Note: the PDK is modified. The flow below ran on ASAP7 with modified .lib files, in which the cells' delays, pin capacitances and power were randomly rescaled. The results are therefore not those of the original ASAP7. The other PDK files (.lef, .gds, wire RC) are unchanged.

**src/rtl/ladybird_bus_router_if.sv**
```systemverilog
// Bus bundle between the core initiator, the router and its N_TARGET targets.
// master = initiator and target side of the environment, slave = the router.
interface ladybird_bus_router_if #(
    parameter int N_TARGET = 5,
    parameter int ADDR_W   = 32,
    parameter int DATA_W   = 32
);
    logic                             i_req_valid;
    logic                             i_req_ready;
    logic [ADDR_W-1:0]                i_req_addr;
    logic [DATA_W-1:0]                i_req_wdata;
    logic [DATA_W/8-1:0]              i_req_wstrb;
    logic                             i_req_write;
    logic                             i_resp_valid;
    logic                             i_resp_ready;
    logic [DATA_W-1:0]                i_resp_data;
    logic                             i_resp_error;
    logic [N_TARGET-1:0]              t_req_valid;
    logic [N_TARGET-1:0]              t_req_ready;
    logic [ADDR_W-1:0]                t_req_addr;
    logic [DATA_W-1:0]                t_req_wdata;
    logic [DATA_W/8-1:0]              t_req_wstrb;
    logic                             t_req_write;
    logic [N_TARGET-1:0]              t_resp_valid;
    logic [N_TARGET-1:0]              t_resp_ready;
    logic [N_TARGET-1:0][DATA_W-1:0]  t_resp_data;

    modport master (
        output i_req_valid, i_req_addr, i_req_wdata, i_req_wstrb, i_req_write, i_resp_ready,
        output t_req_ready, t_resp_valid, t_resp_data,
        input  i_req_ready, i_resp_valid, i_resp_data, i_resp_error,
        input  t_req_valid, t_req_addr, t_req_wdata, t_req_wstrb, t_req_write, t_resp_ready
    );

    modport slave (
        input  i_req_valid, i_req_addr, i_req_wdata, i_req_wstrb, i_req_write, i_resp_ready,
        input  t_req_ready, t_resp_valid, t_resp_data,
        output i_req_ready, i_resp_valid, i_resp_data, i_resp_error,
        output t_req_valid, t_req_addr, t_req_wdata, t_req_wstrb, t_req_write, t_resp_ready
    );
endinterface

```
**src/rtl/ladybird_bus_router.sv**
```systemverilog
// Region-table address router from one initiator to N_TARGET targets, in-order responses.
// Latency: zero-cycle combinational request and response paths; error responses one cycle after accept.
// Backpressure: request stalls on selected target ready or MAX_OUTSTANDING in flight; non-head responses stall.
module ladybird_bus_router #(
    parameter int                              N_TARGET        = 5,
    parameter int                              ADDR_W          = 32,
    parameter int                              DATA_W          = 32,
    parameter int                              REGION_BITS     = 4,
    parameter logic [N_TARGET*REGION_BITS-1:0] REGION_TABLE    = {4'h9, 4'h8, 4'h0, 4'hF, 4'hE},
    parameter logic [N_TARGET-1:0]             REGION_EN       = 5'b11011,
    parameter int                              DEFAULT_TARGET  = 2,
    parameter int                              MAX_OUTSTANDING = 4
) (
    input logic                  clk,
    input logic                  nrst,
    ladybird_bus_router_if.slave bus
);
    localparam int SEL_W = $clog2(N_TARGET + 1);
    localparam int PTR_W = (MAX_OUTSTANDING > 1) ? $clog2(MAX_OUTSTANDING) : 1;
    localparam int CNT_W = $clog2(MAX_OUTSTANDING + 1);

    logic [REGION_BITS-1:0] tag;
    logic [SEL_W-1:0]       sel;
    logic                   sel_err;

    logic [SEL_W-1:0]       ord_mem [MAX_OUTSTANDING];
    logic [PTR_W-1:0]       wr_ptr;
    logic [PTR_W-1:0]       rd_ptr;
    logic [CNT_W-1:0]       count;
    logic                   full;
    logic                   empty;
    logic                   push;
    logic                   pop;
    logic [SEL_W-1:0]       head;
    logic                   head_err;

    assign tag = bus.i_req_addr[ADDR_W-1 -: REGION_BITS];

    // Entry 0 sits in the most significant slice of REGION_TABLE; walking down keeps the lowest match.
    always_comb begin
        sel = SEL_W'(DEFAULT_TARGET);
        for (int i = N_TARGET - 1; i >= 0; i--) begin
            if (REGION_EN[i] && (tag == REGION_TABLE[(N_TARGET-1-i)*REGION_BITS +: REGION_BITS]))
                sel = SEL_W'(i);
        end
    end

    assign sel_err = (int'(sel) >= N_TARGET);
    assign full    = (count == CNT_W'(MAX_OUTSTANDING));
    assign empty   = (count == '0);
    assign head    = ord_mem[rd_ptr];
    assign head_err = (int'(head) >= N_TARGET);

    // Full depends only on registered count, so i_resp_ready never reaches i_req_ready.
    always_comb begin
        bus.t_req_valid = '0;
        bus.i_req_ready = 1'b0;
        if (nrst && !full) begin
            if (sel_err) begin
                bus.i_req_ready = 1'b1;
            end else begin
                for (int i = 0; i < N_TARGET; i++) begin
                    if (sel == SEL_W'(i)) begin
                        bus.t_req_valid[i] = bus.i_req_valid;
                        bus.i_req_ready    = bus.t_req_ready[i];
                    end
                end
            end
        end
    end

    assign bus.t_req_addr  = bus.i_req_addr;
    assign bus.t_req_wdata = bus.i_req_wdata;
    assign bus.t_req_wstrb = bus.i_req_wstrb;
    assign bus.t_req_write = bus.i_req_write;

    always_comb begin
        bus.i_resp_valid = 1'b0;
        bus.i_resp_data  = '0;
        bus.i_resp_error = 1'b0;
        bus.t_resp_ready = '0;
        if (!empty) begin
            if (head_err) begin
                bus.i_resp_valid = 1'b1;
                bus.i_resp_error = 1'b1;
            end else begin
                for (int i = 0; i < N_TARGET; i++) begin
                    if (head == SEL_W'(i)) begin
                        bus.i_resp_valid    = bus.t_resp_valid[i];
                        bus.i_resp_data     = bus.t_resp_data[i];
                        bus.t_resp_ready[i] = bus.i_resp_ready;
                    end
                end
            end
        end
    end

    assign push = bus.i_req_valid && bus.i_req_ready;
    assign pop  = bus.i_resp_valid && bus.i_resp_ready;

    function automatic logic [PTR_W-1:0] next_ptr(input logic [PTR_W-1:0] p);
        return (p == PTR_W'(MAX_OUTSTANDING - 1)) ? '0 : p + 1'b1;
    endfunction

    always_ff @(posedge clk or negedge nrst) begin
        if (!nrst) begin
            wr_ptr <= '0;
            rd_ptr <= '0;
            count  <= '0;
        end else begin
            if (push) wr_ptr <= next_ptr(wr_ptr);
            if (pop)  rd_ptr <= next_ptr(rd_ptr);
            case ({push, pop})
                2'b10:   count <= count + 1'b1;
                2'b01:   count <= count - 1'b1;
                default: count <= count;
            endcase
        end
    end

    always_ff @(posedge clk) begin
        if (push) ord_mem[wr_ptr] <= sel;
    end
endmodule

```
**src/flat_wrapper.sv**
```systemverilog
// flat-port wrapper written by rule: the top's interface ports become plain ports
module ladybird_bus_router_flat 
#(
    parameter int                              N_TARGET        = 5,
    parameter int                              ADDR_W          = 32,
    parameter int                              DATA_W          = 32,
    parameter int                              REGION_BITS     = 4,
    parameter logic [N_TARGET*REGION_BITS-1:0] REGION_TABLE    = {4'h9, 4'h8, 4'h0, 4'hF, 4'hE},
    parameter logic [N_TARGET-1:0]             REGION_EN       = 5'b11011,
    parameter int                              DEFAULT_TARGET  = 2,
    parameter int                              MAX_OUTSTANDING = 4
)
  (clk, nrst, bus_i_req_valid, bus_i_req_addr, bus_i_req_wdata, bus_i_req_wstrb, bus_i_req_write, bus_i_resp_ready, bus_t_req_ready, bus_t_resp_valid, bus_t_resp_data, bus_i_req_ready, bus_i_resp_valid, bus_i_resp_data, bus_i_resp_error, bus_t_req_valid, bus_t_req_addr, bus_t_req_wdata, bus_t_req_wstrb, bus_t_req_write, bus_t_resp_ready);
  ladybird_bus_router_if #(.N_TARGET(N_TARGET), .ADDR_W(ADDR_W), .DATA_W(DATA_W)) bus_i ();
  input logic clk;
  input logic nrst;
  input wire logic [$bits(bus_i.i_req_valid)-1:0] bus_i_req_valid;
  input wire logic [$bits(bus_i.i_req_addr)-1:0] bus_i_req_addr;
  input wire logic [$bits(bus_i.i_req_wdata)-1:0] bus_i_req_wdata;
  input wire logic [$bits(bus_i.i_req_wstrb)-1:0] bus_i_req_wstrb;
  input wire logic [$bits(bus_i.i_req_write)-1:0] bus_i_req_write;
  input wire logic [$bits(bus_i.i_resp_ready)-1:0] bus_i_resp_ready;
  input wire logic [$bits(bus_i.t_req_ready)-1:0] bus_t_req_ready;
  input wire logic [$bits(bus_i.t_resp_valid)-1:0] bus_t_resp_valid;
  input wire logic [$bits(bus_i.t_resp_data)-1:0] bus_t_resp_data;
  output wire logic [$bits(bus_i.i_req_ready)-1:0] bus_i_req_ready;
  output wire logic [$bits(bus_i.i_resp_valid)-1:0] bus_i_resp_valid;
  output wire logic [$bits(bus_i.i_resp_data)-1:0] bus_i_resp_data;
  output wire logic [$bits(bus_i.i_resp_error)-1:0] bus_i_resp_error;
  output wire logic [$bits(bus_i.t_req_valid)-1:0] bus_t_req_valid;
  output wire logic [$bits(bus_i.t_req_addr)-1:0] bus_t_req_addr;
  output wire logic [$bits(bus_i.t_req_wdata)-1:0] bus_t_req_wdata;
  output wire logic [$bits(bus_i.t_req_wstrb)-1:0] bus_t_req_wstrb;
  output wire logic [$bits(bus_i.t_req_write)-1:0] bus_t_req_write;
  output wire logic [$bits(bus_i.t_resp_ready)-1:0] bus_t_resp_ready;
  assign bus_i.i_req_valid = bus_i_req_valid;
  assign bus_i.i_req_addr = bus_i_req_addr;
  assign bus_i.i_req_wdata = bus_i_req_wdata;
  assign bus_i.i_req_wstrb = bus_i_req_wstrb;
  assign bus_i.i_req_write = bus_i_req_write;
  assign bus_i.i_resp_ready = bus_i_resp_ready;
  assign bus_i.t_req_ready = bus_t_req_ready;
  assign bus_i.t_resp_valid = bus_t_resp_valid;
  assign bus_i.t_resp_data = bus_t_resp_data;
  assign bus_i_req_ready = bus_i.i_req_ready;
  assign bus_i_resp_valid = bus_i.i_resp_valid;
  assign bus_i_resp_data = bus_i.i_resp_data;
  assign bus_i_resp_error = bus_i.i_resp_error;
  assign bus_t_req_valid = bus_i.t_req_valid;
  assign bus_t_req_addr = bus_i.t_req_addr;
  assign bus_t_req_wdata = bus_i.t_req_wdata;
  assign bus_t_req_wstrb = bus_i.t_req_wstrb;
  assign bus_t_req_write = bus_i.t_req_write;
  assign bus_t_resp_ready = bus_i.t_resp_ready;
  ladybird_bus_router #(.N_TARGET(N_TARGET), .ADDR_W(ADDR_W), .DATA_W(DATA_W), .REGION_BITS(REGION_BITS), .REGION_TABLE(REGION_TABLE), .REGION_EN(REGION_EN), .DEFAULT_TARGET(DEFAULT_TARGET), .MAX_OUTSTANDING(MAX_OUTSTANDING)) u_core (.clk(clk), .nrst(nrst), .bus(bus_i));
endmodule
```
**config.mk**
```make
export PLATFORM = asap7
export DESIGN_NAME = ladybird_bus_router_flat
export DESIGN_NICKNAME = d
export VERILOG_FILES = /design/src/rtl/ladybird_bus_router_if.sv /design/src/rtl/ladybird_bus_router.sv /design/src/flat_wrapper.sv
export SDC_FILE = /design/constraint.sdc
export NUM_CORES = 1
export LEC_CHECK = 0
export ABC_AREA = 0
export BC_NLDM_LIB_FILES = /design/modified/asap7sc7p5t_AO_RVT_FF_nldm_211120.lib /design/modified/asap7sc7p5t_INVBUF_RVT_FF_nldm_220122.lib /design/modified/asap7sc7p5t_OA_RVT_FF_nldm_211120.lib /design/modified/asap7sc7p5t_SIMPLE_RVT_FF_nldm_211120.lib /design/modified/asap7sc7p5t_SEQ_RVT_FF_nldm_220123.lib
export BUFFER_PORTS_ARGS = -buffer_cell BUFx2_ASAP7_75t_R
export CAP_MARGIN = 20
export CORE_ASPECT_RATIO = 1.1
export CORE_MARGIN = 2
export CORE_UTILIZATION = 35
export CORNER = BC
export DETAILED_ROUTE_END_ITERATION = 10
export GPL_TIMING_DRIVEN = 1
export PLACE_DENSITY = 0.76
export SKIP_CTS_REPAIR_TIMING = 1
export SYNTH_ARGS = -nofsm -noshare
export SYNTH_HDL_FRONTEND = slang
export SYNTH_SLANG_ARGS = --single-unit
```
**constraint.sdc**
```tcl
# times in ps, capacitances in fF
create_clock -name clk -period 1080 [get_ports clk]
set_input_delay 270 -clock clk [delete_from_list [all_inputs] [get_ports clk]]
set_output_delay 270 -clock clk [all_outputs]
set_load 5 [all_outputs]
```
**asap7_excerpts/config.mk**
```make
# From asap7/config.mk (excerpt)
# The design's config.mk overrides what is set with ?=.
export DONT_USE_CELLS          = *x1p*_ASAP7* *xp*_ASAP7*
export DONT_USE_CELLS          += SDF* ICG*
export IO_PLACER_H             ?= M4
export IO_PLACER_V             ?= M5
export MIN_ROUTING_LAYER       ?= M2
export MIN_CLK_ROUTING_LAYER   ?= M4
export MAX_ROUTING_LAYER       ?= M7
```
**asap7_excerpts/tech.lef**
```lef
# From asap7/lef/asap7_tech_1x_201209.lef (excerpt)
LAYER M2
  TYPE ROUTING ;
  DIRECTION HORIZONTAL ;
  WIDTH 0.018 ;
  PITCH 0.045 0.036 ;
END M2
LAYER M3
  TYPE ROUTING ;
  DIRECTION VERTICAL ;
  PITCH 0.036 ;
  WIDTH 0.018 ;
END M3
LAYER M4
  TYPE ROUTING ;
  DIRECTION HORIZONTAL ;
  PITCH 0.048 ;
  WIDTH 0.024 ;
END M4
LAYER M5
  TYPE ROUTING ;
  DIRECTION VERTICAL ;
  PITCH 0.048 ;
  WIDTH 0.024 ;
END M5
LAYER M6
  TYPE ROUTING ;
  DIRECTION HORIZONTAL ;
  PITCH 0.064 ;
  WIDTH 0.032 ;
END M6
LAYER M7
  TYPE ROUTING ;
  DIRECTION VERTICAL ;
  PITCH 0.064 ;
  WIDTH 0.032 ;
  TYPE ROUTING ;
  DIRECTION VERTICAL ;
END M7
# From asap7/lef/asap7sc7p5t_28_R_1x_220121a.lef (excerpt)
SITE asap7sc7p5t
  CLASS CORE ;
  SIZE 0.054 BY 0.270 ;
END asap7sc7p5t
```
**asap7_excerpts/setRC.tcl**
```tcl
# From asap7/setRC.tcl (excerpt)
# kohm/um and fF/um, for estimates until the routed wires are extracted.
set_layer_rc -layer M2 -resistance 4.62311E-02 -capacitance 1.84542E-01
set_layer_rc -layer M3 -resistance 3.63251E-02 -capacitance 1.53955E-01
set_layer_rc -layer M4 -resistance 2.03083E-02 -capacitance 1.89434E-01
set_layer_rc -layer M5 -resistance 1.93005E-02 -capacitance 1.71593E-01
set_layer_rc -layer M6 -resistance 1.18619E-02 -capacitance 1.76146E-01
set_layer_rc -layer M7 -resistance 1.25311E-02 -capacitance 1.47030E-01
set_wire_rc -signal -resistance 3.23151E-02 -capacitance 1.73323E-01
set_wire_rc -clock -resistance 5.13971E-02 -capacitance 1.44549E-01
```
**asap7_excerpts/modified/cells.lib**
```liberty
/* modified .lib (not the original values) */
/* An excerpt, not the whole library; the values are the modified ones that the flow read. Cells:
   for some kinds of gate, the type with the most instances after synthesis of run 1. Some cells of
   the worst setup path after layout of run 1 are included. Some of that path's arcs have their
   delay table, with only the index points near the path's slews and loads. Where several tables fit
   an arc's edges, the slowest sets its delay; tables that set no delay on this path are left out.
   Further tables are examples, with their first few index points only. Units and nominal
   conditions, the same in each file, are given once. Everything else is left out. */
/* /design/modified/asap7sc7p5t_AO_RVT_FF_nldm_211120.lib (modified) */
library (asap7sc7p5t_AO_RVT_FF_nldm_211120) {
  delay_model : table_lookup;
  capacitive_load_unit (1,ff);
  leakage_power_unit : "1pW";
  time_unit : "1ps";
  voltage_unit : "1V";
  nom_voltage : 0.77;
  lu_table_template (delay_template_7x7_x1) {
    variable_1 : input_net_transition;
    variable_2 : total_output_net_capacitance;
  }
  cell (AO21x1_ASAP7_75t_R) {
    area : 0.08748;
    leakage_power () {
      value : 167.311;
    }
    pin (Y) {
      direction : output;
      function : "(A1 * A2) + (B)";
    }
    pin (A1) {
      direction : input;
      capacitance : 0.861811;
      rise_capacitance : 0.861811;
      fall_capacitance : 0.85012;
    }
    pin (A2) {
      direction : input;
      capacitance : 0.8815;
      rise_capacitance : 0.8815;
      fall_capacitance : 0.881261;
    }
    pin (B) {
      direction : input;
      capacitance : 0.881904;
      rise_capacitance : 0.871277;
      fall_capacitance : 0.881904;
    }
  }
  cell (AO222x2_ASAP7_75t_R) {
    area : 0.17496;
    pin (Y) {
      direction : output;
      function : "(A1 * A2) + (B1 * B2) + (C1 * C2)";
      timing () {
        related_pin : "B1";
        timing_sense : positive_unate;
        timing_type : combinational;
        when : "(A1 * !A2 * B2 * !C1 * !C2)";
        cell_rise (delay_template_7x7_x1) {
          index_1 ("20, 40, 80, 160");
          index_2 ("1.44, 2.88");
          values ( \
            "30.7398, 34.3597", \
            "37.0796, 40.7451", \
            "45.5338, 49.314", \
            "56.1935, 60.3445" \
          );
        }
      }
    }
    pin (A1) {
      direction : input;
      capacitance : 0.850693;
      rise_capacitance : 0.839926;
      fall_capacitance : 0.850693;
    }
    pin (A2) {
      direction : input;
      capacitance : 0.803246;
      rise_capacitance : 0.803246;
      fall_capacitance : 0.803046;
    }
    pin (B1) {
      direction : input;
      capacitance : 0.84536;
      rise_capacitance : 0.835521;
      fall_capacitance : 0.84536;
    }
    pin (B2) {
      direction : input;
      capacitance : 0.780848;
      rise_capacitance : 0.780848;
      fall_capacitance : 0.779609;
    }
    pin (C1) {
      direction : input;
      capacitance : 0.906785;
      rise_capacitance : 0.906785;
      fall_capacitance : 0.90664;
    }
    pin (C2) {
      direction : input;
      capacitance : 0.847001;
      rise_capacitance : 0.847001;
      fall_capacitance : 0.837029;
    }
  }
}
/* /design/modified/asap7sc7p5t_INVBUF_RVT_FF_nldm_220122.lib (modified) */
library (asap7sc7p5t_INVBUF_RVT_FF_nldm_211120) {
  lu_table_template (delay_template_7x7_x1) {
    variable_1 : input_net_transition;
    variable_2 : total_output_net_capacitance;
  }
  power_lut_template (power_template_7x7_x1) {
    variable_1 : input_transition_time;
    variable_2 : total_output_net_capacitance;
  }
  cell (BUFx2_ASAP7_75t_R) {
    area : 0.0729;
    leakage_power () {
      value : 210.488;
    }
    pin (Y) {
      direction : output;
      function : "A";
      timing () {
        related_pin : "A";
        timing_sense : positive_unate;
        timing_type : combinational;
        cell_rise (delay_template_7x7_x1) {
          index_1 ("10, 20");
          index_2 ("2.88, 5.76, 11.52");
          values ( \
            "22.1869, 27.6447, 37.9637", \
            "25.8023, 31.2462, 41.5637" \
          );
        }
      }
      internal_power () {
        related_pin : "A";
        rise_power (power_template_7x7_x1) {
          index_1 ("5, 10");
          index_2 ("1.44, 2.88, 5.76");
          values ( \
            "0.326695, 0.341604, 0.357428", \
            "0.316916, 0.329898, 0.344962" \
          );
        }
      }
    }
    pin (A) {
      direction : input;
      capacitance : 0.796318;
      rise_capacitance : 0.796318;
      fall_capacitance : 0.795854;
    }
  }
  cell (BUFx3_ASAP7_75t_R) {
    area : 0.08748;
    pin (Y) {
      direction : output;
      function : "A";
      timing () {
        related_pin : "A";
        timing_sense : positive_unate;
        timing_type : combinational;
        cell_rise (delay_template_7x7_x1) {
          index_1 ("80, 160");
          index_2 ("11.52, 23.04, 46.08");
          values ( \
            "45.5468, 59.2502, 86.4098", \
            "53.7595, 67.3704, 94.6445" \
          );
        }
      }
    }
    pin (A) {
      direction : input;
      capacitance : 0.957048;
      rise_capacitance : 0.956845;
      fall_capacitance : 0.957048;
    }
  }
  cell (INVx1_ASAP7_75t_R) {
    area : 0.04374;
    leakage_power () {
      value : 85.1283;
    }
    pin (Y) {
      direction : output;
      function : "!A";
      timing () {
        related_pin : "A";
        timing_sense : negative_unate;
        timing_type : combinational;
        cell_rise (delay_template_7x7_x1) {
          index_1 ("5, 10, 20");
          index_2 ("0.72, 1.44, 2.88");
          values ( \
            "7.41321, 10.232, 15.7516", \
            "9.52282, 12.6323, 18.127", \
            "12.5083, 16.6386, 23.147" \
          );
        }
      }
    }
    pin (A) {
      direction : input;
      capacitance : 0.854645;
      rise_capacitance : 0.854598;
      fall_capacitance : 0.854645;
    }
  }
}
/* /design/modified/asap7sc7p5t_OA_RVT_FF_nldm_211120.lib (modified) */
library (asap7sc7p5t_OA_RVT_FF_nldm_211120) {
  lu_table_template (delay_template_7x7_x1) {
    variable_1 : input_net_transition;
    variable_2 : total_output_net_capacitance;
  }
  power_lut_template (power_template_7x7_x1) {
    variable_1 : input_transition_time;
    variable_2 : total_output_net_capacitance;
  }
  cell (OA211x2_ASAP7_75t_R) {
    area : 0.11664;
    pin (Y) {
      direction : output;
      function : "(A1 * B * C) + (A2 * B * C)";
      timing () {
        related_pin : "A2";
        timing_sense : positive_unate;
        timing_type : combinational;
        cell_fall (delay_template_7x7_x1) {
          index_1 ("80, 160");
          index_2 ("1.44, 2.88, 5.76");
          values ( \
            "58.1604, 62.3546, 69.1482", \
            "75.5672, 80.1488, 87.3832" \
          );
        }
      }
    }
    pin (A1) {
      direction : input;
      capacitance : 0.703516;
      rise_capacitance : 0.697631;
      fall_capacitance : 0.703516;
    }
    pin (A2) {
      direction : input;
      capacitance : 0.741545;
      rise_capacitance : 0.741087;
      fall_capacitance : 0.741545;
    }
    pin (B) {
      direction : input;
      capacitance : 0.568122;
      rise_capacitance : 0.568122;
      fall_capacitance : 0.559378;
    }
    pin (C) {
      direction : input;
      capacitance : 0.581439;
      rise_capacitance : 0.581439;
      fall_capacitance : 0.570885;
    }
  }
  cell (OA21x2_ASAP7_75t_R) {
    area : 0.10206;
    leakage_power () {
      value : 342.156;
    }
    pin (Y) {
      direction : output;
      function : "(A1 * B) + (A2 * B)";
      internal_power () {
        related_pin : "B";
        when : "(!A1 * A2)";
        rise_power (power_template_7x7_x1) {
          index_1 ("5, 10");
          index_2 ("1.44, 2.88, 5.76");
          values ( \
            "0.254265, 0.266032, 0.279144", \
            "0.247356, 0.258342, 0.272151" \
          );
        }
      }
    }
    pin (A1) {
      direction : input;
      capacitance : 0.803864;
      rise_capacitance : 0.793156;
      fall_capacitance : 0.803864;
    }
    pin (A2) {
      direction : input;
      capacitance : 0.843037;
      rise_capacitance : 0.843037;
      fall_capacitance : 0.842947;
    }
    pin (B) {
      direction : input;
      capacitance : 0.827217;
      rise_capacitance : 0.827217;
      fall_capacitance : 0.818028;
    }
  }
}
/* /design/modified/asap7sc7p5t_SIMPLE_RVT_FF_nldm_211120.lib (modified) */
library (asap7sc7p5t_SIMPLE_RVT_FF_nldm_250407) {
  lu_table_template (delay_template_7x7) {
    variable_1 : input_net_transition;
    variable_2 : total_output_net_capacitance;
  }
  power_lut_template (power_template_7x7) {
    variable_1 : input_transition_time;
    variable_2 : total_output_net_capacitance;
  }
  cell (AND2x2_ASAP7_75t_R) {
    area : 0.08748;
    cell_leakage_power : 136.17;
    leakage_power () {
      value : 136.17;
    }
    pin (Y) {
      direction : output;
      function : "(A * B)";
      timing () {
        related_pin : "B";
        timing_sense : positive_unate;
        timing_type : combinational;
        cell_rise (delay_template_7x7) {
          index_1 ("5, 10, 20");
          index_2 ("1.44, 2.88, 5.76");
          values ( \
            "19.7915, 23.207, 29.0797", \
            "21.7701, 25.1707, 31.0616", \
            "25.3966, 28.7956, 34.7143" \
          );
        }
      }
      internal_power () {
        related_pin : "B";
        rise_power (power_template_7x7) {
          index_1 ("5, 10, 20");
          index_2 ("1.44, 2.88, 5.76");
          values ( \
            "0.866211, 0.895137, 0.922978", \
            "0.853113, 0.878397, 0.909056", \
            "0.83663, 0.852268, 0.885108" \
          );
        }
      }
    }
    pin (A) {
      direction : input;
      capacitance : 0.644701;
      rise_capacitance : 0.644701;
      fall_capacitance : 0.631829;
    }
    pin (B) {
      direction : input;
      capacitance : 0.657793;
      rise_capacitance : 0.656798;
      fall_capacitance : 0.657793;
    }
  }
  cell (NAND2x1_ASAP7_75t_R) {
    area : 0.08748;
    cell_leakage_power : 96.3901;
    leakage_power () {
      value : 96.3901;
    }
    pin (Y) {
      direction : output;
      function : "(!A) + (!B)";
      timing () {
        related_pin : "A";
        timing_sense : negative_unate;
        timing_type : combinational;
        cell_rise (delay_template_7x7) {
          index_1 ("5, 10");
          index_2 ("0.72, 1.44, 2.88");
          values ( \
            "10.159, 12.7819, 17.8806", \
            "12.3061, 14.9447, 20.0781" \
          );
        }
      }
    }
    pin (A) {
      direction : input;
      capacitance : 1.17609;
      rise_capacitance : 1.17609;
      fall_capacitance : 1.13939;
    }
    pin (B) {
      direction : input;
      capacitance : 1.1778;
      rise_capacitance : 1.17604;
      fall_capacitance : 1.1778;
    }
  }
  cell (NOR2x1_ASAP7_75t_R) {
    area : 0.08748;
    cell_leakage_power : 71.5617;
    leakage_power () {
      value : 71.5617;
    }
    pin (Y) {
      direction : output;
      function : "(!A * !B)";
      timing () {
        related_pin : "B";
        timing_sense : negative_unate;
        timing_type : combinational;
        cell_rise (delay_template_7x7) {
          index_1 ("20, 40");
          index_2 ("11.52, 23.04, 46.08");
          values ( \
            "42.9066, 75.6221, 140.944", \
            "50.0786, 82.7343, 148.107" \
          );
        }
      }
    }
    pin (A) {
      direction : input;
      capacitance : 1.06765;
      rise_capacitance : 1.0317;
      fall_capacitance : 1.06765;
    }
    pin (B) {
      direction : input;
      capacitance : 1.08211;
      rise_capacitance : 1.08211;
      fall_capacitance : 1.08019;
    }
  }
  cell (OR3x1_ASAP7_75t_R) {
    area : 0.08748;
    cell_leakage_power : 112.85;
    leakage_power () {
      value : 112.85;
    }
    pin (Y) {
      direction : output;
      function : "(A) + (B) + (C)";
      timing () {
        related_pin : "A";
        timing_sense : positive_unate;
        timing_type : combinational;
        cell_rise (delay_template_7x7) {
          index_1 ("5, 10, 20");
          index_2 ("0.72, 1.44, 2.88");
          values ( \
            "16.1766, 19.5471, 25.8646", \
            "18.4554, 21.8301, 28.1598", \
            "21.568, 24.9914, 31.4078" \
          );
        }
      }
    }
    pin (A) {
      direction : input;
      capacitance : 0.705991;
      rise_capacitance : 0.705991;
      fall_capacitance : 0.704664;
    }
    pin (B) {
      direction : input;
      capacitance : 0.662242;
      rise_capacitance : 0.649577;
      fall_capacitance : 0.662242;
    }
    pin (C) {
      direction : input;
      capacitance : 0.697969;
      rise_capacitance : 0.683816;
      fall_capacitance : 0.697969;
    }
  }
  cell (TIEHIx1_ASAP7_75t_R) {
    area : 0.04374;
    cell_leakage_power : 1.61726;
    leakage_power () {
      value : 1.61726;
    }
    pin (H) {
      direction : output;
      function : "1";
    }
  }
  cell (XNOR2x2_ASAP7_75t_R) {
    area : 0.16038;
    cell_leakage_power : 219.198;
    leakage_power () {
      value : 219.198;
    }
    pin (Y) {
      direction : output;
      function : "(A * B) + (!A * !B)";
      timing () {
        related_pin : "A";
        timing_sense : non_unate;
        timing_type : combinational;
        cell_rise (delay_template_7x7) {
          index_1 ("5, 10");
          index_2 ("1.44, 2.88, 5.76");
          values ( \
            "34.4206, 38.1845, 44.942", \
            "36.3386, 40.1114, 46.8621" \
          );
        }
      }
    }
    pin (A) {
      direction : input;
      capacitance : 1.50431;
      rise_capacitance : 1.4954;
      fall_capacitance : 1.50431;
    }
    pin (B) {
      direction : input;
      capacitance : 1.40993;
      rise_capacitance : 1.40993;
      fall_capacitance : 1.27632;
    }
  }
}
/* /design/modified/asap7sc7p5t_SEQ_RVT_FF_nldm_220123.lib (modified) */
library (asap7sc7p5t_SEQ_RVT_FF_nldm_220123) {
  lu_table_template (delay_template_7x7) {
    variable_1 : input_net_transition;
    variable_2 : total_output_net_capacitance;
  }
  cell (DFFASRHQNx1_ASAP7_75t_R) {
    area : 0.37908;
    pin (QN) {
      direction : output;
      function : "IQN";
      timing () {
        related_pin : "CLK";
        timing_sense : non_unate;
        timing_type : rising_edge;
        cell_fall (delay_template_7x7) {
          index_1 ("20, 40");
          index_2 ("5.76, 11.52, 23.04, 46.08");
          values ( \
            "92.9169, 116.682, 159.068, 240.987", \
            "99.2594, 123.039, 165.477, 247.473" \
          );
        }
      }
    }
    pin (CLK) {
      direction : input;
      capacitance : 0.49812;
      rise_capacitance : 0.49812;
      fall_capacitance : 0.497928;
    }
    pin (D) {
      direction : input;
      capacitance : 0.617195;
      rise_capacitance : 0.617195;
      fall_capacitance : 0.614306;
    }
    pin (RESETN) {
      direction : input;
      capacitance : 0.79488;
      rise_capacitance : 0.79488;
      fall_capacitance : 0.7923;
    }
    pin (SETN) {
      direction : input;
      capacitance : 1.15282;
      rise_capacitance : 1.15049;
      fall_capacitance : 1.15282;
    }
    ff (IQN,IQNN) {
      clear : "!SETN";
      clocked_on : "CLK";
      next_state : "!D";
      preset : "!RESETN";
    }
  }
  cell (DFFHQNx1_ASAP7_75t_R) {
    area : 0.2916;
    leakage_power () {
      value : 269.749;
    }
    pin (QN) {
      direction : output;
      function : "IQN";
    }
    pin (CLK) {
      direction : input;
      capacitance : 0.51679;
      rise_capacitance : 0.512275;
      fall_capacitance : 0.51679;
    }
    pin (D) {
      direction : input;
      capacitance : 0.615136;
      rise_capacitance : 0.615136;
      fall_capacitance : 0.613063;
    }
    ff (IQN,IQNN) {
      clocked_on : "CLK";
      next_state : "!D";
    }
  }
}
```
Results with the modified .lib:
### Word level (Yosys, flattened, before mapping)

Memories as Yosys holds them, arrays and structs flattened.
Index checks and enable logic that the tools add are counted.

* add/subtract/negate cells: 4
* reduce and logical (&&, ||, !) cells: 8
* magnitude comparators: 2
* equality and inequality tests: 17
* mux-type cells: 46

Operators with widths (number)
* $mux W32: 7
* $mux W1: 28
* $mux W5: 4
* $eq A4 B4 Y1 const B: 4
* $eq A3 B2 Y1 const B: 4
* $mux W3: 4
* $eq A3 B3 Y1 const B: 3
* $logic_not A3 Y1: 3
* $eq A2 B2 Y1 const B: 3
* $eq A3 B1 Y1 const B: 2
* $ge A3 B3 Y1 const B: 2
* $pmux W3 S2: 1
* $add A2 B1 Y2 const B: 2
* $mux W2: 2
* $add A3 B1 Y3 const B: 1
* $logic_and A1 B1 Y1: 3
* $sub A3 B1 Y3 const B: 1
* $eq A2 B1 Y1 const B: 1
* $reduce_bool A2 Y1: 1
* $logic_not A1 Y1: 1

* RAM bits: 12
* input port bits: 243
* memories: 1
* word-level logic and storage cells: 81
* register bits after elaboration: 7

Memory list
* u_core.ord_mem: depth 4, bits a word 3, rd ports 1, clocked after memory_dff 0, wr ports 1, RTL line ladybird_bus_router.sv:26 `logic [SEL_W-1:0] ord_mem [MAX_OUTSTANDING];`

### Depth between registers and ports, before layout

Gate-level depths: netlist of run 1.

* depth in word-level cells: 16
* depth in mapped cells: 10
* gate-level depth less buffers: 7

### Worst setup path after synthesis of run 1

No wires, ideal clock.

* kind: input port to output port
* start point: in bus_t_resp_valid[3]
* end point: out bus_i_resp_valid
* data arrival time: 451.3 ps
* setup slack: 358.7 ps
* path buffers: 0
* data required time: 810.0 ps
* stages on the path: 6
* path through: AND2x2 > OA211x2 > AO21x1 > AO221x1 > OR2x2 > AND3x1

* cells in the longest elaborated chain, start to end: 4

Ends and longest elaborated chain
* start, declared: RTL line flat_wrapper.sv:24 `input wire logic [$bits(bus_i.t_resp_valid)-1:0] bus_t_resp_valid;`
* $mux W1 (2 in series): RTL line ladybird_bus_router.sv:88 `if (head == SEL_W'(i)) begin`
* $mux W1: RTL line ladybird_bus_router.sv:83 `if (head_err) begin`
* $mux W1: RTL line ladybird_bus_router.sv:82 `if (!empty) begin`
* end, declared: RTL line flat_wrapper.sv:27 `output wire logic [$bits(bus_i.i_resp_valid)-1:0] bus_i_resp_valid;`

No other way between the ends.

### Worst setup path after layout of run 1

* start point: reg u_core.rd_ptr[1]
* end point: out bus_i_resp_data[7]

* cells in the longest elaborated chain, start to end: 9
* elaborated cells on any way between the ends: 14
* those cells by class: order compare (1); eq/ne (4); mux (7); reduce/logical (1); memory (1)

Ends and longest elaborated chain
* start, declared: RTL line ladybird_bus_router.sv:28 `logic [PTR_W-1:0] rd_ptr;`
* start signal, assigned: RTL line ladybird_bus_router.sv:112 `if (pop) rd_ptr <= next_ptr(rd_ptr);`
* $mem_v2 Z4 W3 *
* $logic_not A3 Y1: RTL line ladybird_bus_router.sv:88
* $mux W32 (5 in series): RTL line ladybird_bus_router.sv:88
* $mux W32 *: RTL line ladybird_bus_router.sv:83
* $mux W32 *: RTL line ladybird_bus_router.sv:82
* end, declared: RTL line flat_wrapper.sv:28 `output wire logic [$bits(bus_i.i_resp_data)-1:0] bus_i_resp_data;`

Every way passes the cells marked *; elsewhere a longest branch is shown, timed or not.

### Cells and area after synthesis of run 1, for the excerpt's cell types

Cells by type
* BUFx2: number 100, area 7.290 µm²
* AND2x2: number 50, area 4.374 µm²
* OA21x2: number 49, area 5.001 µm²
* AO21x1: number 34, area 2.974 µm²
* AO222x2: number 31, area 5.424 µm²
* NAND2x1: number 18, area 1.575 µm²
* INVx1: number 16, area 0.700 µm²
* DFFHQNx1: number 12, area 3.499 µm²
* OA211x2: number 10, area 1.166 µm²
* DFFASRHQNx1: number 7, area 2.654 µm²
* NOR2x1: number 6, area 0.525 µm²
* OR3x1: number 6, area 0.525 µm²
* XNOR2x2: number 4, area 0.642 µm²
* BUFx3: number 3, area 0.262 µm²
* TIEHIx1: number 1, area 0.044 µm²
* types not in the excerpt (19): number 76, area 9.521 µm²
* total: number 423, area 46.175 µm²

### Worst setup path after layout of run 1, arc by arc

Loads are pin plus wire capacitance. Wire resistance can move a delay away from a plain table lookup.

* kind: flip-flop to output port
* clock arrival at the launching flip-flop: 52.9 ps

Arcs
* DFFASRHQNx1: arc CLK to QN, edge in and out rise to fall, wire delay to the input 0.0 ps, slew at the input 21.0 ps, fanout 18, load 17.85 fF, cell delay 138.6 ps, output arrival 191.6 ps
* OA211x2: arc A2 to Y, edge in and out fall to fall, wire delay to the input 2.2 ps, slew at the input 157.4 ps, fanout 3, load 2.59 fF, cell delay 78.6 ps, output arrival 272.4 ps
* NOR2x1: arc B to Y, edge in and out fall to rise, wire delay to the input 0.3 ps, slew at the input 24.3 ps, fanout 39, load 31.94 fF, cell delay 96.1 ps, output arrival 368.7 ps
* AND3x1: arc B to Y, edge in and out rise to rise, wire delay to the input 6.5 ps, slew at the input 223.8 ps, fanout 11, load 10.39 fF, cell delay 85.3 ps, output arrival 460.5 ps
* BUFx3: arc A to Y, edge in and out rise to rise, wire delay to the input 1.3 ps, slew at the input 95.3 ps, fanout 23, load 22.83 fF, cell delay 56.8 ps, output arrival 518.6 ps
* AO222x2: arc B1 to Y, edge in and out rise to rise, wire delay to the input 7.7 ps, slew at the input 74.9 ps, fanout 1, load 1.06 fF, cell delay 43.4 ps, output arrival 569.8 ps
* AND2x2: arc B to Y, edge in and out rise to rise, wire delay to the input 0.1 ps, slew at the input 14.2 ps, fanout 1, load 0.96 fF, cell delay 22.1 ps, output arrival 592.0 ps
* BUFx2: arc A to Y, edge in and out rise to rise, wire delay to the input 0.1 ps, slew at the input 13.5 ps, fanout 1, load 5.47 fF, cell delay 27.9 ps, output arrival 620.0 ps

* data arrival time: 621.0 ps
* data required time: 810.0 ps
* setup slack: 189.0 ps

Results with the modified .lib:
==> results.cfg, run 1 <==
[global_route]
grt_max_degree = 40
overflow = 0
grt_pass1_vias = 4411
grt.total_usage_pct = 8.54
grt_pass1_wl_mm = 2.64

[cts]
clock-sinks = 19
clk_latency_ps = 53
cts_buffers = 3
cts_root_buf = BUFx4
tritoncts = built
cts.clk_slew.worst_paths_ps = 21
cts_buffer_depth = 2
htreeDepth = 1

[route]
drt_iter0_markers = 109
routed_wl_mm = 1.82
avgViaCountPerCell = 7.39
dr_total_vias = 4758
drtPass1Iterations = 3
ant_nets = 0
m3_length_um = 709
wire_per_inst_um = 2.83
routedLengthm2_um = 608
post-route-drc-count = 0
wl_m4_um = 301

[placement]
numPortBuffers = 226
dp_hpwl_mm = 1.56
post-place-ws_ps = 255
gp_congestion = 0.566

[floorplan]
fp.dieH_um = 16.0
dieArea_um2 = 240
die_w_um = 15.0
initial_core_util_pct = 35.8
core_area_um2 = 129
io_pins = 357
num_rows = 44

[synth]
synth_area_um2 = 46.2
ys_ff_latch = 19
syn-mean-instance-area_um2 = 0.109
netlist-cell-type-count = 34
synth_top_area_cell = BUFx2
synth.top_cell.area_share_pct = 15.8
synthTopCellsByCount = 100 x BUFx2, 50 x AND2x2, 49 x OA21x2
synth_cells = 423
synth_flop_cell = DFFHQNx1
synth-async-reset-ratio_pct = 36.8
yosys-top-cells-area = BUFx2 16%, AO222x2 12%, OA21x2 11%
yosys_warnings = 1
synth.most_common_cell = BUFx2
ys_seq_area_share_pct = 13.3

[sta]
fin_setup_tns_ps = 0
hold_viol_final = 0
setup_viol = 0
period_share_pct = 82.5
finalCriticalPeriod_ps = 891
finalMaxSlewViolations = 0
rsz0062_at_grt = no
maxSlewHeadroom_pct = 29.2
fmax_ghz = 1.12
fin_skew_ps = 2.79
timing.final.ws_setup_ps = 189
tightest_slew_ps = 226

[worst_setup_path]
crit_path_end_kind = output pin
crit_arrival_ps = 621
reg2regPathDepth = 7
cp_data_required_time_ps = 810
path_max_fanout = 39
ff2ff_setup_slack_ps = 553
critPathLaunch = u_core.rd_ptr[1]$_DFFE_PN0P_
critPathKind = register to output pin
worstReg2RegStart = u_core.rd_ptr[1]$_DFFE_PN0P_
regToRegEndpoint = u_core.count[1]$_DFFE_PN0P_
start_kind = register

[finish]
fin_util_pct = 45.1
drive_gt1_share_pct = 70.0
n_antenna_cell = 0
layout.nets = 800
area_growth_pct = 26.0
fillCellCount = 656

[hold_path]
min_path_cells = 2
hp-start = u_core.ord_mem[3][2]$_DFFE_PP_
worst_hold_path_type = register to register
holdPathEnd = u_core.ord_mem[3][2]$_DFFE_PP_

[job]
drv_cap = 0

[status]
status = finished clean
[final cells by class]
class | count | area, um2 | area share [%]
inverters | 17 | 0.758 | 1.30
clock buffers | 4 | 0.379 | 0.651
well taps | 88 | 2.57 | 4.41
tie cells | 7 | 0.306 | 0.526
multi-input cells | 281 | 31.3 | 53.7
repair buffers | 228 | 16.8 | 28.8
flip-flops and latches | 19 | 6.15 | 10.6
[through the flow]
step | std cells | hold slack (ps) | area [um2]
6_report | 644 | 72.7 | 58.2
5_1_grt | 644 | 76.6 | 58.2
4_1_cts | 643 | 72.9 | 58.0
3_5_place_dp | 639 | 71.9 | 57.6
3_3_place_gp | 639 | 71.4 | 57.6
2_1_floorplan | 429 | 70.2 | 46.4
[flip-flops by register name, indices dropped and copies added (netlist names)]
| name | cells |
|---|---|
| u_core.ord_mem | 12 |
| u_core.count | 3 |
| u_core.rd_ptr | 2 |
| u_core.wr_ptr | 2 |
[worst max-delay path: stages, from the launching register on]
cell and delay [ps]:
DFFASRHQNx1 139, OA211x2 79, NOR2x1 96, AND3x1 85, BUFx3 57, AO222x2 43, AND2x2 22, BUFx2 28
[cells by family (layout without fill, tap and decap cells)]
kind of cell              Yosys count  count (layout)  synth area share, %
AOI/OAI and AO/OA                 170             170                 45.3
DFF                                19              19                 13.3
and+or+nand+nor                   105             105                 20.2
xor gates and xnor gates            6               6                 2.12
buffers and inverters             122             249                 18.9
other                               1               7               0.0947
[worst max-delay path by stage]
stage / endpoint / cells past startpoint / slack [ps]
4_1_cts: bus_i_resp_data[7] / 7 / 194
3_3_place_gp: bus_i_resp_data[2] / 7 / 266
3_5_place_dp: bus_i_resp_data[7] / 7 / 255
5_1_grt: bus_i_resp_data[7] / 7 / 172
2_1_floorplan: bus_i_resp_valid / 6 / 359
6_report: bus_i_resp_data[7] / 7 / 189
[cells in the final DEF (no fill, tap or decap), types with 4 or more instances in the layout]
| cell | count |
|---|---|
| BUFx2 | 227 |
| AND2x2 | 50 |
| OA21x2 | 49 |
| AO21x1 | 34 |
| AO22x1 | 32 |
| AO222x2 | 31 |
| NAND2x1 | 18 |
| INVx1 | 16 |
| DFFHQNx1 | 12 |
| OA211x2 | 10 |
| AND3x1 | 10 |
| DFFASRHQNx1 | 7 |
| TIEHIx1 | 7 |
| AND4x1 | 6 |
| NOR2x1 | 6 |
| OR3x1 | 6 |
| OR2x2 | 5 |
| XNOR2x2 | 4 |
[metal layers]
layer	vias to the layer above	share of wire, %	global-route usage [%]
M7	-	0	0
M6	0	0.88	0.948
M5	48	10	5.02
M4	181	17	5.64
M3	433	39	14.3
M2	2339	33	16.9
M1	1757	-	-
Power of run 1 is not shown: default switching activity piles up to over one toggle a cycle in this logic, so the estimate is an artifact.
==> run 2, diff against run 1 <==
- ABC_AREA: 0 -> 1
- PLACE_DENSITY: 0.76 -> 0.78
- clock period: 1080 -> 840 ps (I/O delays scaled with it)
Results with the modified .lib:
==> run 2 against run 1 <==
Against the previous run:
- count of clock-buffer cells in the layout is the same
- worst setup slack got worse by 96 ps
- synthesized cell count shrank 7.3%
- global-route usage shrank 0.31 points
- cell area fell by 3.4%
- critical path depth is 2 higher
- area after synthesis is 5.7% lower
- clock skew decreased by 0.38 ps
- first-iteration DRC count up 8.3%
- via count decreased by 5.7%
- sequential cell count is the same
- critical path type unchanged
- highest routed layer unchanged
==> results.cfg, run 2 <==
[status]
status = finished clean

[sta]
fin_skew_ps = 2.41
period_share_pct = 89.0
fin_setup_tns_ps = 0
timing.final.ws_setup_ps = 92.7
setup_viol = 0
tightest_slew_ps = 211
fmax_ghz = 1.34
hold_viol_final = 0
finalCriticalPeriod_ps = 747
rsz0062_at_grt = no
finalMaxSlewViolations = 0
maxSlewHeadroom_pct = 34.1

[synth]
syn-mean-instance-area_um2 = 0.111
synth.most_common_cell = BUFx2
synth_cells = 392
yosys_warnings = 1
ys_seq_area_share_pct = 14.1
ys_ff_latch = 19
netlist-cell-type-count = 29
synth_top_area_cell = BUFx2
synth-async-reset-ratio_pct = 36.8
synth_flop_cell = DFFHQNx1
synth_area_um2 = 43.6
yosys-top-cells-area = BUFx2 15%, AO221x1 11%, AND3x1 10%
synthTopCellsByCount = 90 x BUFx2, 50 x AND3x1, 37 x OA21x2
synth.top_cell.area_share_pct = 15.1

[floorplan]
die_w_um = 14.6
initial_core_util_pct = 36.3
io_pins = 357
dieArea_um2 = 230
num_rows = 42
fp.dieH_um = 15.7
core_area_um2 = 120

[worst_setup_path]
critPathKind = register to output pin
start_kind = register
crit_top_cell = NOR2x2
path_max_fanout = 34
max_stage_delay_ps = 151
crit_path_end_kind = output pin
cp_data_required_time_ps = 630
crit_arrival_ps = 537
worstPathCellList = INVx11 > NOR2x2 > NOR3x1 > NOR2x2 > BUFx3 > AND2x2 > AO221x1 > OA21x2 > BUFx2
crit_path_top_delay_cell = DFFASRHQNx1

[route]
dr_total_vias = 4489
post-route-drc-count = 0
routed_wl_mm = 1.73
drtPass1Iterations = 4
m3_length_um = 636
wl_m4_um = 370
ant_nets = 0
drt_iter0_markers = 118
wire_per_inst_um = 2.78
routedLengthm2_um = 544
avgViaCountPerCell = 7.23

[finish]
drive_gt1_share_pct = 57.4
largest_reg_flops = 12
n_antenna_cell = 0
mostFrequentLayoutCells = 227 x BUFx2, 50 x AND3x1, 37 x OA21x2, 32 x AO221x1, 31 x NOR2x1
regMostFlops = u_core.ord_mem
reg_top3 = u_core.ord_mem (12), u_core.count (3)
fillCellCount = 568
area_growth_pct = 29.0
layout.nets = 781
final_common_cell = BUFx2

[placement]
dp_hpwl_mm = 1.48
post-place-ws_ps = 159
numPortBuffers = 226
gp_congestion = 0.584

[global_route]
grt_pass1_vias = 4012
overflow = 0
grt_pass1_wl_mm = 2.39
grt.total_usage_pct = 8.24
grt_max_degree = 40

[cts]
clk_latency_ps = 53
htreeDepth = 1
cts_buffer_depth = 2
cts.clk_slew.worst_paths_ps = 21
cts_root_buf = BUFx4
tritoncts = built
cts_buffers = 3
clock-sinks = 19

[hold_path]
worst_hold_path_type = register to register

[job]
drv_cap = 0
## run 2: cell types whose count changed in the layout (fill, tap and decap cells not counted), moves of 25 or more
cell and change:
NOR2x1 +25, AO221x1 +31, AND2x2 -40, AO222x2 -31, AO21x1 -25, AND3x1 +40
## run 2: logic make-up after synthesis
| kind of cell | after synthesis | synth area share [%] |
|---|---|---|
| AOI/OAI and AO/OA | 115 | 31.7 |
| xor gates and xnor gates | 4 | 1.47 |
| buffers and inverters | 112 | 18.7 |
| DFF | 19 | 14.1 |
| other | 1 | 0.100 |
| and+or+nand+nor | 141 | 33.9 |
## run 2: through the flow
stage                     std cells  area [um2]  utilization, %  hold WS [ps]
after detailed placement        617        55.8            46.5          69.9
final                           621        56.2            46.8          70.0
after global routing            621        56.2            46.8          72.7
after CTS                       621        56.2            46.8          70.3
after floorplan                 398        43.8               -          66.1
after global placement          617        55.8            46.5          68.6
## run 2: per-layer routing
metal / track usage, % / part of all wire (%) / up-vias
M5: 4.11 / 9.2 / 48
M7: 0 / 0 / -
M6: 0.947 / 0.87 / 0
M3: 13.7 / 37 / 467
M2: 16.5 / 32 / 2184
M1: - / - / 1633
M4: 6.05 / 21 / 157
## run 2: layout make-up
class	instances	area, um2	share of cell area, %
Tap cell	84	2.45	4.36
Sequential cell	19	6.15	10.9
Tie cell	7	0.306	0.545
Inverter	19	1.04	1.84
Multi-Input combinational cell	260	29.2	52.0
Clock buffer	4	0.379	0.675
Timing Repair Buffer	228	16.7	29.6
## run 2: worst paths after layout
path                            cells after the start                          from                           end  slack [ps]
worst min register to register                      1   u_core.count[1]$_DFFE_PN0P_   u_core.count[1]$_DFFE_PN0P_          70
worst max-delay path                                9  u_core.rd_ptr[0]$_DFFE_PN0P_           bus_i_resp_data[22]          93
worst min-delay path                                1   u_core.count[1]$_DFFE_PN0P_   u_core.count[1]$_DFFE_PN0P_          70
worst max register to register                     13  u_core.rd_ptr[0]$_DFFE_PN0P_   u_core.count[0]$_DFFE_PN0P_         318
min in group asynchronous                           1                          nrst  u_core.wr_ptr[0]$_DFFE_PN0P_         146
max in group asynchronous                           1                          nrst  u_core.wr_ptr[1]$_DFFE_PN0P_         681
## run 2: critical path: cells and delay by family, from the launching register on
family          cells  cell delay (ps)
compound gates      2               73
simple gates        4              124
buf+inv             3              123
flops               1              151
Power of run 2 is left out for the same reason.
==> run 3, diff against run 2 <==
- CORE_ASPECT_RATIO: 1.1 -> 1.4
- SLEW_MARGIN: default -> 0
- clock period: 840 -> 810 ps (I/O delays scaled with it)
Results with the modified .lib:
==> run 3 against run 2 <==
Against the previous run:
- cell area increased by 0.78%
- worst setup slack got worse by 14 ps
- sequential cell count unchanged
- die area increased by 0.51%
- final cell count increased by 2.1%
- utilization about the same
- first-iteration DRC count increased by 3.4%
- register-to-register slack got worse by 66 ps
- count of clock-buffer cells in the layout unchanged
- worst hold slack improved by 0.98 ps
==> results.cfg, run 3 (synthesized netlist as in run 2, its figures left out) <==
[route]
drtPass1Iterations = 4
ant_nets = 0
post-route-drc-count = 0
drt_iter0_markers = 122
routed_wl_mm = 1.76
dr_total_vias = 4478
avgViaCountPerCell = 7.06
wire_per_inst_um = 2.78

[placement]
dp_hpwl_mm = 1.53
gp_congestion = 0.579
numPortBuffers = 226

[hold_path]
hp-start = u_core.count[1]$_DFFE_PN0P_
holdPathEnd = u_core.count[1]$_DFFE_PN0P_
worst_hold_path_type = register to register
min_path_cells = 1

[finish]
reg_top3 = u_core.ord_mem (12), u_core.count (3)
drive_gt1_share_pct = 57.4
regMostFlops = u_core.ord_mem
largest_reg_flops = 12
mostFrequentLayoutCells = 227 x BUFx2, 50 x AND3x1, 37 x OA21x2, 32 x AO221x1, 31 x NOR2x1
layout.nets = 782
n_antenna_cell = 0
final_common_cell = BUFx2
area_growth_pct = 30.0

[global_route]
grt_max_degree = 35
grt_pass1_wl_mm = 2.50
overflow = 0
grt.total_usage_pct = 8.49
grt_pass1_vias = 4193

[sta]
fin_setup_tns_ps = 0
finalMaxSlewViolations = 0
finalCriticalPeriod_ps = 731
maxSlewHeadroom_pct = 38.9
setup_viol = 0
fin_skew_ps = 1.99
hold_viol_final = 0
tightest_slew_ps = 195
period_share_pct = 90.3
rsz0062_at_grt = no
fmax_ghz = 1.37

[floorplan]
fp.dieH_um = 17.2
dieArea_um2 = 231
initial_core_util_pct = 36.0
die_w_um = 13.4
num_rows = 48
io_pins = 357
core_area_um2 = 121

[worst_setup_path]
crit_path_end_kind = output pin
regToRegEndpoint = u_core.count[2]$_DFFE_PN0P_
worstReg2RegStart = u_core.rd_ptr[0]$_DFFE_PN0P_
ff2ff_setup_slack_ps = 252
cp_data_required_time_ps = 608
crit_arrival_ps = 529
reg2regPathDepth = 15
critPathKind = register to output pin
start_kind = register
path_max_fanout = 34

[cts]
cts.clk_slew.worst_paths_ps = 21
clock-sinks = 19
cts_buffer_depth = 2
htreeDepth = 1
cts_buffers = 3
tritoncts = built
clk_latency_ps = 52
cts_root_buf = BUFx4

[status]
status = finished clean

[job]
drv_cap = 0
-- run 3: changes by cell type in the layout (fill, tap and decap cells not counted) --
cell	previous run	this run
BUFx3	2	3
-- run 3: critical path: stages (launching register included) --
cell and delay [ps]:
DFFASRHQNx1 132, INVx11 25, NOR2x2 13, NOR3x1 15, NOR2x2 41, BUFx3 57
NOR3x2 71, AO32x1 59, OA21x2 27, BUFx2 27
-- run 3: stage by stage --
stage | area [um2] | cells | hold slack (ps) | setup slack (ps) | util (%)
after floorplan | 43.8 | 398 | 66.1 | 251 | -
after global placement | 56.2 | 630 | 68.1 | 146 | 46.5
after CTS | 56.6 | 634 | 70.1 | 79.1 | 46.8
final | 56.6 | 634 | 71.0 | 78.8 | 46.8
after detailed placement | 56.2 | 630 | 69.5 | 141 | 46.5
after global routing | 56.6 | 634 | 72.9 | 58.3 | 46.8
-- run 3: final cells by class --
type | count | area [um2]
well taps | 96 | 2.80
tie cells | 7 | 0.306
repair buffers | 229 | 16.7
inverters | 19 | 1.04
clock buffers | 4 | 0.379
flip-flops and latches | 19 | 6.15
multi-input cells | 260 | 29.2
fillers | 610 | 64.4
-- run 3: how the worst max path moves through the flow --
stage | startpoint | endpoint | slack [ps] | cells past startpoint
3_3_place_gp | u_core.rd_ptr[0]$_DFFE_PN0P_ | bus_i_resp_data[29] | 146 | 9
3_5_place_dp | u_core.rd_ptr[0]$_DFFE_PN0P_ | bus_i_resp_data[29] | 141 | 9
5_1_grt | u_core.rd_ptr[0]$_DFFE_PN0P_ | bus_i_resp_valid | 58 | 11
2_1_floorplan | bus_i_req_addr[29] | bus_i_req_ready | 251 | 6
4_1_cts | u_core.rd_ptr[0]$_DFFE_PN0P_ | bus_i_resp_data[29] | 79 | 9
6_report | u_core.rd_ptr[0]$_DFFE_PN0P_ | bus_i_resp_data[29] | 79 | 9
-- run 3: metal layers --
layer	up-vias	share of wire (%)	global-route usage [%]	wire [um]
M1	1635	-	-	-
M2	2206	31	16.4	539
M3	403	37	14.1	656
M4	180	21	6.46	372
M5	54	9.9	4.74	174
M6	0	0.97	1.02	17
M7	-	0	0	0
Power of run 3 is left out for the same reason.
